$ cat src/rtl/box_pkg.sv
// Shared sample type and sizing limits for the box-filter encode/decode pair.
package box_pkg;
  localparam int unsigned SAMPLE_WIDTH    = 32;
  localparam int unsigned MAX_FILTER_SIZE = 64;

  typedef logic [SAMPLE_WIDTH-1:0] sample_t;
endpackage

$ cat src/rtl/box_sum_decoder_if.sv
// Sample stream bundle: window sums in, reconstructed samples out.
interface box_sum_decoder_if;
  import box_pkg::*;

  logic    in_valid;
  sample_t in;
  logic    out_valid;
  sample_t out;

  modport master (output in_valid, output in, input out_valid, input out);
  modport slave  (input in_valid, input in, output out_valid, output out);
endinterface

$ cat src/rtl/box_history.sv
// N-entry ring of past samples; rdata is always the oldest entry, at the write pointer.
module box_history
  import box_pkg::*;
#(
  parameter int unsigned FILTER_SIZE = 4
) (
  input  logic    clk,
  input  logic    rst,
  input  logic    we,
  input  sample_t wdata,
  output sample_t rdata
);

  localparam int unsigned PtrW = (FILTER_SIZE > 1) ? $clog2(FILTER_SIZE) : 1;
  localparam logic [PtrW-1:0] LastIdx = PtrW'(FILTER_SIZE - 1);

  logic [PtrW-1:0] wp_q, wp_d;
  sample_t         hist_q [FILTER_SIZE];
  sample_t         hist_d [FILTER_SIZE];

  always_comb begin
    wp_d   = wp_q;
    hist_d = hist_q;
    if (we) begin
      hist_d[wp_q] = wdata;
      wp_d         = (wp_q == LastIdx) ? '0 : wp_q + 1'b1;
    end
  end

  always_ff @(posedge clk or posedge rst) begin
    if (rst) begin
      wp_q   <= '0;
      hist_q <= '{default: '0};
    end else begin
      wp_q   <= wp_d;
      hist_q <= hist_d;
    end
  end

  // Read-before-write: the caller sees the entry being overwritten this cycle.
  assign rdata = hist_q[wp_q];

endmodule

$ cat src/rtl/box_sum_decoder.sv
// Inverts a FILTER_SIZE-sample running sum: x[n] = s[n] - s[n-1] + x[n-N], mod 2^32.
module box_sum_decoder
  import box_pkg::*;
#(
  parameter int unsigned FILTER_SIZE = 4
) (
  input logic              clk,
  input logic              rst,
  box_sum_decoder_if.slave bus
);

  if (FILTER_SIZE < 1 || FILTER_SIZE > MAX_FILTER_SIZE) begin : gen_size_check
    $error("box_sum_decoder: FILTER_SIZE out of range 1..%0d", MAX_FILTER_SIZE);
  end

  sample_t prev_sum_q, prev_sum_d;
  sample_t out_q, out_d;
  logic    out_valid_q, out_valid_d;
  sample_t oldest;
  sample_t x;

  assign x = bus.in - prev_sum_q + oldest;

  box_history #(
    .FILTER_SIZE(FILTER_SIZE)
  ) u_history (
    .clk  (clk),
    .rst  (rst),
    .we   (bus.in_valid),
    .wdata(x),
    .rdata(oldest)
  );

  always_comb begin
    prev_sum_d  = prev_sum_q;
    out_d       = out_q;
    out_valid_d = 1'b0;
    if (bus.in_valid) begin
      prev_sum_d  = bus.in;
      out_d       = x;
      out_valid_d = 1'b1;
    end
  end

  always_ff @(posedge clk or posedge rst) begin
    if (rst) begin
      prev_sum_q  <= '0;
      out_q       <= '0;
      out_valid_q <= 1'b0;
    end else begin
      prev_sum_q  <= prev_sum_d;
      out_q       <= out_d;
      out_valid_q <= out_valid_d;
    end
  end

  assign bus.out       = out_q;
  assign bus.out_valid = out_valid_q;

endmodule
$ cat src/flat_wrapper.sv
// flat-port wrapper written by rule: the top's interface ports become plain ports
module box_sum_decoder_flat import box_pkg::*;
#(
  parameter int unsigned FILTER_SIZE = 4
)
  (clk, rst, bus_in_valid, bus_in, bus_out_valid, bus_out);
  box_sum_decoder_if bus_i ();
  input logic clk;
  input logic rst;
  input wire logic [$bits(bus_i.in_valid)-1:0] bus_in_valid;
  input wire logic [$bits(bus_i.in)-1:0] bus_in;
  output wire logic [$bits(bus_i.out_valid)-1:0] bus_out_valid;
  output wire logic [$bits(bus_i.out)-1:0] bus_out;
  assign bus_i.in_valid = bus_in_valid;
  assign bus_i.in = bus_in;
  assign bus_out_valid = bus_i.out_valid;
  assign bus_out = bus_i.out;
  box_sum_decoder #(.FILTER_SIZE(FILTER_SIZE)) u_core (.clk(clk), .rst(rst), .bus(bus_i));
endmodule
$ cat config.mk
export PLATFORM = ihp-sg13g2
export DESIGN_NAME = box_sum_decoder_flat
export DESIGN_NICKNAME = d
export VERILOG_FILES = /design/src/rtl/box_pkg.sv /design/src/rtl/box_sum_decoder_if.sv /design/src/rtl/box_history.sv /design/src/rtl/box_sum_decoder.sv /design/src/flat_wrapper.sv
export SDC_FILE = /design/constraint.sdc
export NUM_CORES = 1
export LEC_CHECK = 0
export BUFFER_PORTS_ARGS = -buffer_cell sg13g2_buf_2
export CAP_MARGIN = 10
export CORE_UTILIZATION = 48
export CTS_CLUSTER_DIAMETER = 120
export CTS_CLUSTER_SIZE = 6
export DETAILED_ROUTE_END_ITERATION = 10
export PLACE_DENSITY_LB_ADDON = 0.15
export SYNTH_ARGS = -nofsm -noshare
export SYNTH_HDL_FRONTEND = slang
export SYNTH_SLANG_ARGS = --single-unit
$ cat constraint.sdc
create_clock -name clk -period 8.2 [get_ports clk]
set_input_delay 1.64 -clock clk [delete_from_list [all_inputs] [get_ports clk]]
set_output_delay 1.64 -clock clk [all_outputs]
set_load 0.005 [all_outputs]
Word-level counts from Yosys, hierarchy flattened
Index checks and enable logic that the tools add are counted.
{"block": "classes", "n_addsub": 3, "n_lt_le_gt_ge": 2, "eq_ne": 1, "mux": 8, "n_bitwise": 1, "n_reduce_logical": 1}
{"op": "$bwmux 128", "n": 1}
{"op": "$mux 32", "n": 3}
{"op": "$bmux 32 s2", "n": 1}
{"op": "$demux 32 s2", "n": 1}
{"op": "$add 32x32->32", "n": 1}
{"op": "$sub 32x32->32", "n": 1}
{"op": "$ge 3x3->1 const B", "n": 1}
{"op": "$lt 3x1->1 const B", "n": 1}
{"op": "$not 2->3", "n": 1}
{"op": "$add 2x1->2 const B", "n": 1}
{"op": "$eq 2x2->1 const B", "n": 1}
{"op": "$mux 2", "n": 1}
{"op": "$logic_and 1x1->1", "n": 1}
{"op": "$mux 1", "n": 1}
{"block": "totals", "register_bits": 195, "input_bits": 35, "out_inout_bits": 33, "elab_cells": 24}

Depth between registers and ports, before layout
Gate-level depths: netlist of the first run.
{"block": "depth", "depth_word": 6, "mapped_depth": 25, "ltp_nobuf": 18}

By module
A second synthesis of the first run with hierarchy kept.
{"block": "hier_totals", "hier_cells": 1134, "hier_area_um2": 21363.7}
{"module": "box_sum_decoder", "instances": 1, "cells_per_inst": 813, "area_each_um2": 10989.0, "seq_area_each_um2": 3184.3}
{"module": "box_history", "instances": 1, "cells_per_inst": 321, "area_each_um2": 10374.7, "seq_area_each_um2": 6368.5}

Worst setup path before layout of the first run
Ideal clock, no wire load.
{"block": "synth_timing", "path_type": "in2reg", "start": "in bus_in[8]", "end": "reg u_core.out_q[31] (netlist: u_core.bus.out[31])", "setup_ns": 0.119, "t_arrival_ns": 4.200, "required_time_ns": 8.081, "setup_slack_ns": 3.881, "stages": 21, "path_buffers": 3, "path_cell_list": "buf_1 xnor2_1 xnor2_1 nand3_1 a21oi_2 o21ai_1 a221oi_1 nand3b_1 o21ai_1 o21ai_1 o21ai_1 nand4_1 buf_4 a21o_1 a221oi_1 or2_2 a22oi_1 or2_1 buf_4 or4_1 nand3_1"}
{"block": "synth_via", "elab_chain_len": 2}
{"item": "from (decl)", "line_no": "flat_wrapper.sv:11", "rtl": "input wire logic [$bits(bus_i.in)-1:0] bus_in;"}
{"item": "$sub 32x32->32", "line_no": "box_sum_decoder.sv:22", "rtl": "assign x = bus.in - prev_sum_q + oldest;"}
{"item": "$add 32x32->32", "line_no": "box_sum_decoder.sv:22"}
{"item": "to (signal assigned)", "line_no": "box_sum_decoder.sv:52", "rtl": "out_q <= out_d;"}
{"item": "to (decl)", "line_no": "box_sum_decoder.sv:17", "rtl": "sample_t out_q, out_d;"}
Every way passes these cells.
A chain may end at the register's enable or synchronous reset.

Final worst setup path of the first run
{"block": "layout_timing", "start": "in bus_in[1]", "end": "reg u_core.u_history.hist_q[63] in the netlist's numbering"}
{"block": "layout_via", "elab_chain_len": 3}
{"item": "$sub 32x32->32", "line_no": "box_sum_decoder.sv:22"}
{"item": "$add 32x32->32", "line_no": "box_sum_decoder.sv:22"}
{"item": "$bwmux 128", "line_no": "box_history.sv:25", "rtl": "hist_d[wp_q] = wdata;"}
{"item": "to (signal assigned)", "line_no": "box_history.sv:36", "rtl": "hist_q <= hist_d;"}
{"item": "to (decl)", "line_no": "box_history.sv:18", "rtl": "sample_t hist_q [FILTER_SIZE];"}
Every way passes these cells.

==> results of run 1 <==
## worst max-delay path by stage
stage	startpoint	cells past startpoint	slack, ns	end
2_1_floorplan	rst	1	3.05	u_core.bus.out[0]
3_3_place_gp	bus_in[1]	20	2.62	u_core.u_history.hist_q[127]
3_5_place_dp	bus_in[1]	20	2.47	u_core.u_history.hist_q[95]
4_1_cts	bus_in[1]	20	2.88	u_core.u_history.hist_q[95]
5_1_grt	bus_in[1]	20	2.51	u_core.u_history.hist_q[95]
6_report	bus_in[1]	20	2.89	u_core.u_history.hist_q[63]
## worst max-delay path, stage by stage
cell,delay (ns)
buf_2,0.07
xnor2_1,0.13
xnor2_1,0.16
a21o_2,0.16
a21o_1,0.15
a221oi_1,0.10
o21ai_1,0.13
nand4_1,0.49
o21ai_1,0.37
o21ai_1,0.18
o21ai_1,0.20
nand4_1,0.56
a21o_1,0.24
a221oi_1,0.19
nor2_1,0.09
o21ai_1,0.10
nand3_1,0.16
buf_1,0.18
or4_1,0.22
nand3_1,0.04
## metal layers
layer / wire [um] / global-route usage [%]
Metal5: 0 / 0
Metal4: 287 / 0
Metal3: 17800 / 14.1
Metal2: 20100 / 20.0
## final cells by class
type	instances	share of cell area [%]
Clock inverter	3	0.0698
Clock buffer	49	6.43
Inverter	55	1.28
Sequential cell	195	40.8
Multi-Input combinational cell	998	45.5
Timing Repair Buffer	173	5.89
## per-stage QoR
stage / utilization [%] / hold slack [ns] / area [um2] / worst slack, ns
floorplan: - / 0.262 / 21300 / 3.05
global placement: 50.0 / 0.271 / 21900 / 2.62
detailed placement: 50.0 / 0.276 / 21900 / 2.47
CTS: 53.5 / 0.284 / 23400 / 2.88
global route: 53.5 / 0.292 / 23400 / 2.51
finish: 53.5 / 0.280 / 23400 / 2.89
## placed cells by master (no fill, tap or decap), types with 30 or more instances in the layout
cell,count
a21oi_1,63
buf_8,33
nand3_1,30
o21ai_1,235
buf_2,67
nand2_1,246
mux4_1,32
mux2_1,34
inv_1,58
nor2_1,87
buf_1,106
dfrbpq_1,195
xnor2_1,88
## state kept, by name, indices dropped and copies added, names as in the netlist
register,flops
u_core.bus.out,32
u_core.bus.out_valid,1
u_core.u_history.hist_q,128
u_core.prev_sum_q,32
u_core.u_history.wp_q,2
## cell families (layout without fill, tap and decap cells)
| family | count (synthesis) | count (layout) | share of synthesized area (%) |
|---|---|---|---|
| xor+xnor | 107 | 107 | 7.29 |
| flops | 195 | 195 | 44.9 |
| compound gates | 350 | 350 | 15.9 |
| mux | 66 | 66 | 8.62 |
| buf+inv | 150 | 280 | 5.16 |
| simple gates | 475 | 475 | 18.2 |
==> summary.txt, run 1 <==
CTS
  – Post-CTS Hold Fix Bufs: 0
  – Sink Count: 195
  – Total CTS buffers: 49
  – CTS tree: done
  – Post-CTS Setup Bufs: 0
  – Clock Latency Late Sink: 0.38 ns
  – Clock buffer depth: 3
  – Reg clk slew, reported paths: 0.03 ns
  – H-tree Lvls: 5
  – CTS Root Cell: buf_8
  – Post-CTS sizing: 0

Global routing
  – Pin count of the biggest net entering global routing: 17
  – Final global-route overflow total: 0
  – First-pass GRT wire length: 61500 um
  – Global-route usage over all layers: 8.38%
  – Vias in the first global route: 9756
  – Antenna violations before repair: 0

Synth
  – Post-synth top area share: 44.9%
  – Cell with the most instances after synthesis: nand2_1
  – Cells after Synth: 1343
  – Post-synthesis area per instance: 15.9 um2
  – Synthesized flop and latch total: 195
  – Most instantiated cells after synthesis: nand2_1 (246), o21ai_1 (235), dfrbpq_1 (195)
  – Syn Nets: 1378
  – Post-synthesis sequential area ratio: 44.9%
  – Synth warn: 1
  – Library cells used by synthesis: 37
  – Area leader, netlist: dfrbpq_1
  – Main area contributors after synthesis: dfrbpq_1 (45%), o21ai_1 (10%), nand2_1 (8.4%)
  – Top_reg_cell synth: dfrbpq_1
  – Mapped Area: 21300 um2

Min path
  – Worst hold-check path type: register to register
  – Hold Path Sink: u_core.u_history.hist_q[88]
  – Min-delay src: u_core.u_history.hist_q[88]
  – Hold depth: 2

STA
  – Final hold violations: 0
  – Worst slew margin relative to its limit: 75.7%
  – RSZ-0062 raised after global routing: false
  – Fin. max-slew vios: 0
  – Worst Skew: 0.00676 ns
  – Setup TNS: 0 ns
  – Tightest Pin Transition: 0.610 ns
  – # setup viols final: 0
  – Final min period: 5.31 ns
  – Period utilization: 64.8%
  – Max-fanout violation count: 1
  – Fmax: 188 MHz

Layout
  – Seq. cell area: 9550 um2
  – P&R area growth vs syn: 9.85%
  – Multi-input logic area: 10600 um2
  – Fill cells: 2453
  – Non-filler cells, final: 1473
  – ANT cells: 0
  – Share of cells above drive strength 1: 8.55%
  – Final net count: 1507

Worst setup path
  – R2R Path End: u_core.u_history.hist_q[63]
  – WP data arrival: 5.57 ns
  – Crit path launch type: primary input
  – Worst Setup Path Type: primary input to register
  – Crit path capture type: register
  – R2R Path Start: u_core.u_history.wp_q[0]
  – Worst R2R Setup Slack: 3.23 ns
  – Critical path required time: 8.46 ns
  – Worst-path maximum fanout: 8
  – Worst r2r path cells: 19

Run status
  – Status: finished, violations left
  – Failing checks: max-fanout violations

Drt
  – Routed wire length: 38100 um
  – 1st-iter DRT viols: 553
  – Post-route DRC violation count: 0
  – 1st-pass router iterations: 4
  – WL/cell: 25.9 um
  – Vias per cell: 6.46
  – Total number of vias: 9515
  – Remaining antenna violation count after routing: 0

Floorplanning
  – Io pins: 68
  – Die ar.: 60300 um2
  – Num tapcells: 0
  – Core ar.: 43700 um2
  – Starting Density: 48.7%
  – Die extent in x: 246 um
  – # rows: 55
  – Die Ht: 246 um

Placed design
  – IO Port Bufs: 67
  – Placed Instances: 1421
  – Dpl hpwl: 29100 um
  – RePlAce Congestion: 0.491

Job
  – MaxCap Viol Count: 0
Power of run 1 is not shown: default switching activity piles up to over one toggle a cycle in this logic, so the estimate is an artifact.
==> inputs of run 2 (changes only) <==
Settings changed: ABC_AREA set to 1.
Clock period 8.2 ns to 4.5 ns, I/O delays scaled along.
==> summary.txt, run 2 <==
Placed design
  – Worst slack at placement: 0.992 ns (-1.48 ns)
  – RePlAce Congestion: 0.466 (-5.2%)
  – Dpl hpwl: 25900 um (-11%)
  – IO Port Bufs: 67 (unchanged)
  – Placed Instances: 1328 (-6.5%)
  – DP Area: 19600 um2 (-11%)

Synth
  – Post-synth top area share: 50.5% (+5.6 points)
  – Area leader, netlist: dfrbpq_1
  – Post-synthesis sequential area ratio: 50.5% (+5.6 points)
  – Syn Nets: 1245 (-9.7%)
  – Cells after Synth: 1210 (-9.9%)
  – Mapped Area: 18900 um2 (-11%)
  – Library cells used by synthesis: 31 (-16%)
  – Post-synthesis area per instance: 15.6 um2 (-1.3%)
  – Main area contributors after synthesis: dfrbpq_1 (50%), nand2_1 (6.9%), a21oi_1 (6.2%)
  – Synthesized flop and latch total: 195 (unchanged)
  – Cell with the most instances after synthesis: dfrbpq_1
  – Synth warn: 1 (unchanged)
  – Top_reg_cell synth: dfrbpq_1
  – Most instantiated cells after synthesis: dfrbpq_1 (195), nand2_1 (180), nor2_1 (131)

STA
  – Final min period: 3.46 ns
  – Setup TNS: 0 ns (unchanged)
  – Final hold violations: 0 (unchanged)
  – RSZ-0062 raised after global routing: false
  – Fin. max-slew vios: 0 (unchanged)
  – # setup viols final: 0 (unchanged)
  – Fmax: 289 MHz
  – Fin worst setup slack: 1.04 ns (-1.85 ns)
  – Tightest Pin Transition: 0.413 ns (-0.197 ns)
  – Period utilization: 76.9%
  – Worst slew margin relative to its limit: 83.5% (+7.9 points)
  – Worst Skew: 0.00693 ns (+0.000170 ns)
  – Max-fanout violation count: 1 (unchanged)

Layout
  – Finished Cell Area: 21100 um2 (-9.9%)
  – Final net count: 1414 (-6.2%)
  – Seq. cell area: 9550 um2 (unchanged)
  – Most frequent cells in the layout: dfrbpq_1 (195), nand2_1 (180), nor2_1 (131)
  – Commonest non-fill, non-tap cell in the layout: dfrbpq_1
  – Max FFs per register: 128 (unchanged)
  – Fill cells: 2222 (-9.4%)
  – Share of cells above drive strength 1: 13.1% (+4.6 points)
  – Biggest register: u_core.u_history.hist_q
  – Non-filler cells, final: 1380 (-6.3%)
  – P&R area growth vs syn: 11.3%
  – ANT cells: 0 (unchanged)
  – Multi-input logic area: 8050 um2 (-24%)

Worst setup path
  – Crit-path max cell delay: 0.24 ns (-0.32 ns)
  – Largest delay share family, worst path: simple AND/OR/NAND/NOR gates
  – CP bufs+invs: 2 (unchanged)
  – Crit path capture type: register
  – CP dominant cell by count: nand2_2
  – Critical path required time: 4.75 ns (-3.71 ns)
  – WP data arrival: 3.71 ns (-1.86 ns)
  – Worst Setup Path Type: register to register
  – Crit path launch type: register
  – Worst-path maximum fanout: 8 (unchanged)
  – CP max stage cell: buf_1

Drt
  – Vias per cell: 5.99 (-7.3%)
  – Total number of vias: 8260 (-13%)
  – 1st-iter DRT viols: 340 (-39%)
  – WL/cell: 24.4 um (-5.7%)
  – Routed wire length: 33700 um (-12%)
  – 1st-pass router iterations: 4 (unchanged)
  – Post-route DRC violation count: 0 (unchanged)
  – Remaining antenna violation count after routing: 0 (unchanged)

Global routing
  – Pin count of the biggest net entering global routing: 17 (unchanged)
  – Final global-route overflow total: 0 (unchanged)
  – Vias in the first global route: 8908 (-8.7%)
  – Global-route usage over all layers: 8.34% (-0.032 points)
  – First-pass GRT wire length: 54800 um (-11%)
  – Antenna violations before repair: 0 (unchanged)

Run status
  – Status: finished, violations left
  – Failing checks: max-fanout violations

Floorplanning
  – # rows: 52 (-5.5%)
  – Core ar.: 39000 um2 (-11%)
  – Io pins: 68 (unchanged)
  – Num tapcells: 0 (unchanged)
  – Die extent in x: 234 um (-4.9%)
  – Die Ht: 234 um (-4.9%)
  – Die ar.: 54600 um2 (-9.6%)
  – Starting Density: 48.6% (-0.14 points)

CTS
  – Clock buffer depth: 3 (unchanged)
  – Post-CTS sizing: 0 (unchanged)
  – Post-CTS Setup Bufs: 0 (unchanged)
  – Clock Latency Late Sink: 0.37 ns (about the same)
  – Post-CTS Hold Fix Bufs: 0 (unchanged)
  – CTS Root Cell: buf_8
  – H-tree Lvls: 5 (unchanged)
  – Total CTS buffers: 49 (unchanged)
  – Reg clk slew, reported paths: 0.03 ns (about the same)
  – Sink Count: 195 (unchanged)
  – CTS tree: done

Min path
  – Worst hold-check path type: register to register

Job
  – MaxCap Viol Count: 0 (unchanged)
-- run 2: path summary, 6_finish.rpt --
check | start | end | slack, ns | cells after the start
setup / recovery | u_core.u_history.wp_q[1] | u_core.bus.out[30] | 1.04 | 38
hold / removal | u_core.u_history.hist_q[44] | u_core.u_history.hist_q[44] | 0.29 | 2
setup reg to reg | u_core.u_history.wp_q[1] | u_core.bus.out[30] | 1.04 | 38
hold reg to reg | u_core.u_history.hist_q[44] | u_core.u_history.hist_q[44] | 0.29 | 2
max in group asynchronous | rst | u_core.u_history.hist_q[53] | 2.63 | 6
min in group asynchronous | rst | u_core.u_history.hist_q[32] | 0.90 | 2
-- run 2: metal layers --
| metal | up-vias | global-route usage, % | wire [um] |
|---|---|---|---|
| Metal5 | - | 0 | 2 |
| Metal2 | 3742 | 19.8 | 18100 |
| Metal3 | 70 | 14.1 | 15200 |
| Metal4 | 2 | 0.0559 | 358 |
| Metal1 | 4446 | - | - |
-- run 2: cells by family (layout without fill, tap and decap cells) --
family	after synthesis	in the layout	share of synthesized area, %
AO/OA/AOI/OAI	295	295	15.0
XOR/XNOR	94	94	7.21
buffers and inverters	157	327	7.04
flip-flops	195	195	50.5
multiplexers	1	1	0.0958
AND/OR/NAND/NOR	468	468	20.1
-- run 2: tightest hold or removal path, cell delays in order (launching register included) --
cell and delay, ns:
dfrbpq_1 0.18, nand2_1 0.04, o21ai_1 0.04
-- run 2: cell type report --
class,instances,area share [%]
multi-input cells,858,38.2
flip-flops and latches,195,45.3
repair buffers,174,6.57
inverters,101,2.74
clock inverters,3,0.0775
clock buffers,49,7.14
-- run 2: stage by stage --
step                      util [%]  hold WS [ns]
after global routing          54.1         0.301
after floorplan                  -         0.267
final                         54.1         0.289
after global placement        50.2         0.277
after CTS                     54.1         0.290
after detailed placement      50.2         0.281
Power of run 2 is left out for the same reason.
==> inputs of run 3 (changes only) <==
Settings changed: ABC_AREA 1 to 0.
Clock period 4.5 ns to 3.2 ns, I/O delays scaled along.
==> summary.txt, run 3 (synthesized netlist as in run 1, its figures left out) <==
Layout
  – Biggest register: u_core.u_history.hist_q
  – Max FFs per register: 128 (unchanged)
  – Final net count: 1813 (+28%)
  – Commonest non-fill, non-tap cell in the layout: buf_1
  – P&R area growth vs syn: 23.5%
  – Most frequent cells in the layout: buf_1 (345), nand2_1 (239), o21ai_1 (235)
  – Share of cells above drive strength 1: 13.2% (+0.094 points)
  – ANT cells: 0 (unchanged)

Floorplanning
  – Die Ht: 246 um (+5.2%)
  – Io pins: 68 (unchanged)
  – Die extent in x: 246 um (+5.2%)
  – # rows: 55 (+5.8%)
  – Starting Density: 48.7% (+0.14 points)
  – Core ar.: 43700 um2 (+12%)
  – Die ar.: 60300 um2 (+11%)
  – Num tapcells: 0 (unchanged)

Run status
  – Status: finished, violations left
  – Failing checks: max-fanout violations, negative setup slack

Placed design
  – Dpl hpwl: 30800 um (+19%)
  – RePlAce Congestion: 0.483 (+3.6%)
  – IO Port Bufs: 67 (unchanged)

STA
  – # setup viols final: 50 (+50)
  – RSZ-0062 raised after global routing: true
  – Min Hold Slack: 0.281 ns (-0.00799 ns)
  – Period utilization: 111% (+34 points)
  – Fin. max-slew vios: 0 (unchanged)
  – Fin worst setup slack: -0.337 ns (-1.38 ns)
  – Max-fanout violation count: 1 (unchanged)
  – Final hold violations: 0 (unchanged)
  – Tightest Pin Transition: 0.385 ns (-0.0279 ns)
  – Worst Skew: 0.00722 ns (+0.000292 ns)
  – Final min period: 3.54 ns (+0.0763 ns)
  – Fmax: 283 MHz (-2.2%)
  – Worst slew margin relative to its limit: 84.7% (+1.1 points)

CTS
  – Reg clk slew, reported paths: 0.03 ns (about the same)
  – CTS Root Cell: buf_8
  – Sink Count: 195 (unchanged)
  – Post-CTS Hold Fix Bufs: 0 (unchanged)
  – Clock buffer depth: 3 (unchanged)
  – H-tree Lvls: 5 (unchanged)
  – Total CTS buffers: 49 (unchanged)
  – Clock Latency Late Sink: 0.38 ns (about the same)
  – CTS tree: done

Min path
  – Hold Path Sink: u_core.u_history.hist_q[22]
  – Min-delay src: u_core.u_history.hist_q[22]
  – Hold depth: 2 (unchanged)
  – Worst hold-check path type: register to register

Drt
  – 1st-pass router iterations: 4 (unchanged)
  – Max layer used: Metal4
  – Routed wire length: 41600 um (+24%)
  – Routed wl Metal3: 18900 um (+24%)
  – DR WL Metal4: 825 um (+130%)
  – 1st-iter DRT viols: 652 (+92%)
  – WL/cell: 23.4 um (-4.1%)
  – Total number of vias: 10800 (+30%)
  – Post-route DRC violation count: 0 (unchanged)
  – Metal2 WL: 21900 um (+21%)
  – Remaining antenna violation count after routing: 0 (unchanged)
  – Vias per cell: 6.04 (+0.97%)

Worst setup path
  – R2R Path Start: u_core.u_history.wp_q[0]
  – Crit path capture type: register
  – Critical path required time: 3.45 ns (-1.30 ns)
  – CP dominant cell by count: o21ai_1
  – Worst-path maximum fanout: 8 (unchanged)
  – Crit path launch type: register
  – Worst R2R Setup Slack: -0.34 ns (-1.38 ns)
  – Crit-path max cell delay: 0.25 ns (about the same)
  – R2R Path End: u_core.u_history.hist_q[122]
  – Worst r2r path cells: 27 (-29%)
  – Worst Setup Path Type: register to register
  – CP max stage cell: mux4_1
  – WP data arrival: 3.79 ns (+0.08 ns)

Global routing
  – First-pass GRT wire length: 66600 um (+22%)
  – Global-route usage over all layers: 9.02% (+0.68 points)
  – Vias in the first global route: 10800 (+22%)
  – Antenna violations before repair: 0 (unchanged)
  – Pin count of the biggest net entering global routing: 17 (unchanged)
  – Final global-route overflow total: 0 (unchanged)

Job
  – MaxCap Viol Count: 0 (unchanged)
## run 3: cell count changes in the layout (fill, tap and decap cells not counted), sizes merged, moves of 32 or more
cell / change
nor2: -52
buf: +305
mux2: +33
mux4: +32
a21oi: -65
o21ai: +131
nor2b: -35
inv: -46
## run 3: critical path: cells and delay by family (launching register included)
kind	cells	cell delay, ns
multiplexers	1	0.25
XOR/XNOR	1	0.13
flip-flops	1	0.19
buffers and inverters	9	0.86
AO/OA/AOI/OAI	10	1.26
AND/OR/NAND/NOR	6	0.72
## run 3: through the flow
| step | setup WS [ns] | area, um2 | setup TNS (ns) | cells | utilization, % |
|---|---|---|---|---|---|
| CTS | -0.188 | 25900 | -4.15 | 1749 | 59.1 |
| floorplan | -0.0936 | 21400 | -0.467 | 1343 | - |
| detailed placement | -0.505 | 23700 | -21.80 | 1631 | 54.1 |
| finish | -0.337 | 26300 | -8.93 | 1779 | 60.2 |
| global placement | -0.418 | 23700 | -16.37 | 1631 | 54.1 |
| global route | -0.556 | 26300 | -24.24 | 1779 | 60.2 |
## run 3: cell type report
class	count	area, um2
fill	2317	17400
multi-input combinational	998	10800
sequential	195	9560
timing repair buffer	479	4080
clock buffer	49	1500
inverter	55	303
clock inverter	3	16.3
## run 3: worst max-delay path by stage
stage	from	endpoint	slack, ns	cells after the start
global route	u_core.u_history.wp_q[0]	u_core.bus.out[26]	-0.56	26
floorplan	bus_in[8]	u_core.bus.out[31]	-0.09	21
detailed placement	bus_in[1]	u_core.u_history.hist_q[56]	-0.51	23
finish	u_core.u_history.wp_q[0]	u_core.u_history.hist_q[122]	-0.34	27
global placement	bus_in[1]	u_core.u_history.hist_q[31]	-0.42	22
CTS	u_core.u_history.wp_q[0]	u_core.u_history.hist_q[122]	-0.19	23
## run 3: layer usage
metal   global-route usage, %  up-vias
Metal5                      0        -
Metal4                  0.144        0
Metal3                   15.0      178
Metal2                   21.5     4904
Metal1                      -     5669
## run 3: what timing repair did
| item | 4_1_cts | 5_1_grt |
|---|---|---|
| gates resized for setup | 30 | 45 |
| setup endpoints to repair | 55 | 78 |
| pin swaps | 66 | 82 |
| hold endpoints to repair | 0 | 0 |
| setup buffers | 68 | 43 |
Power of run 3 is left out for the same reason.
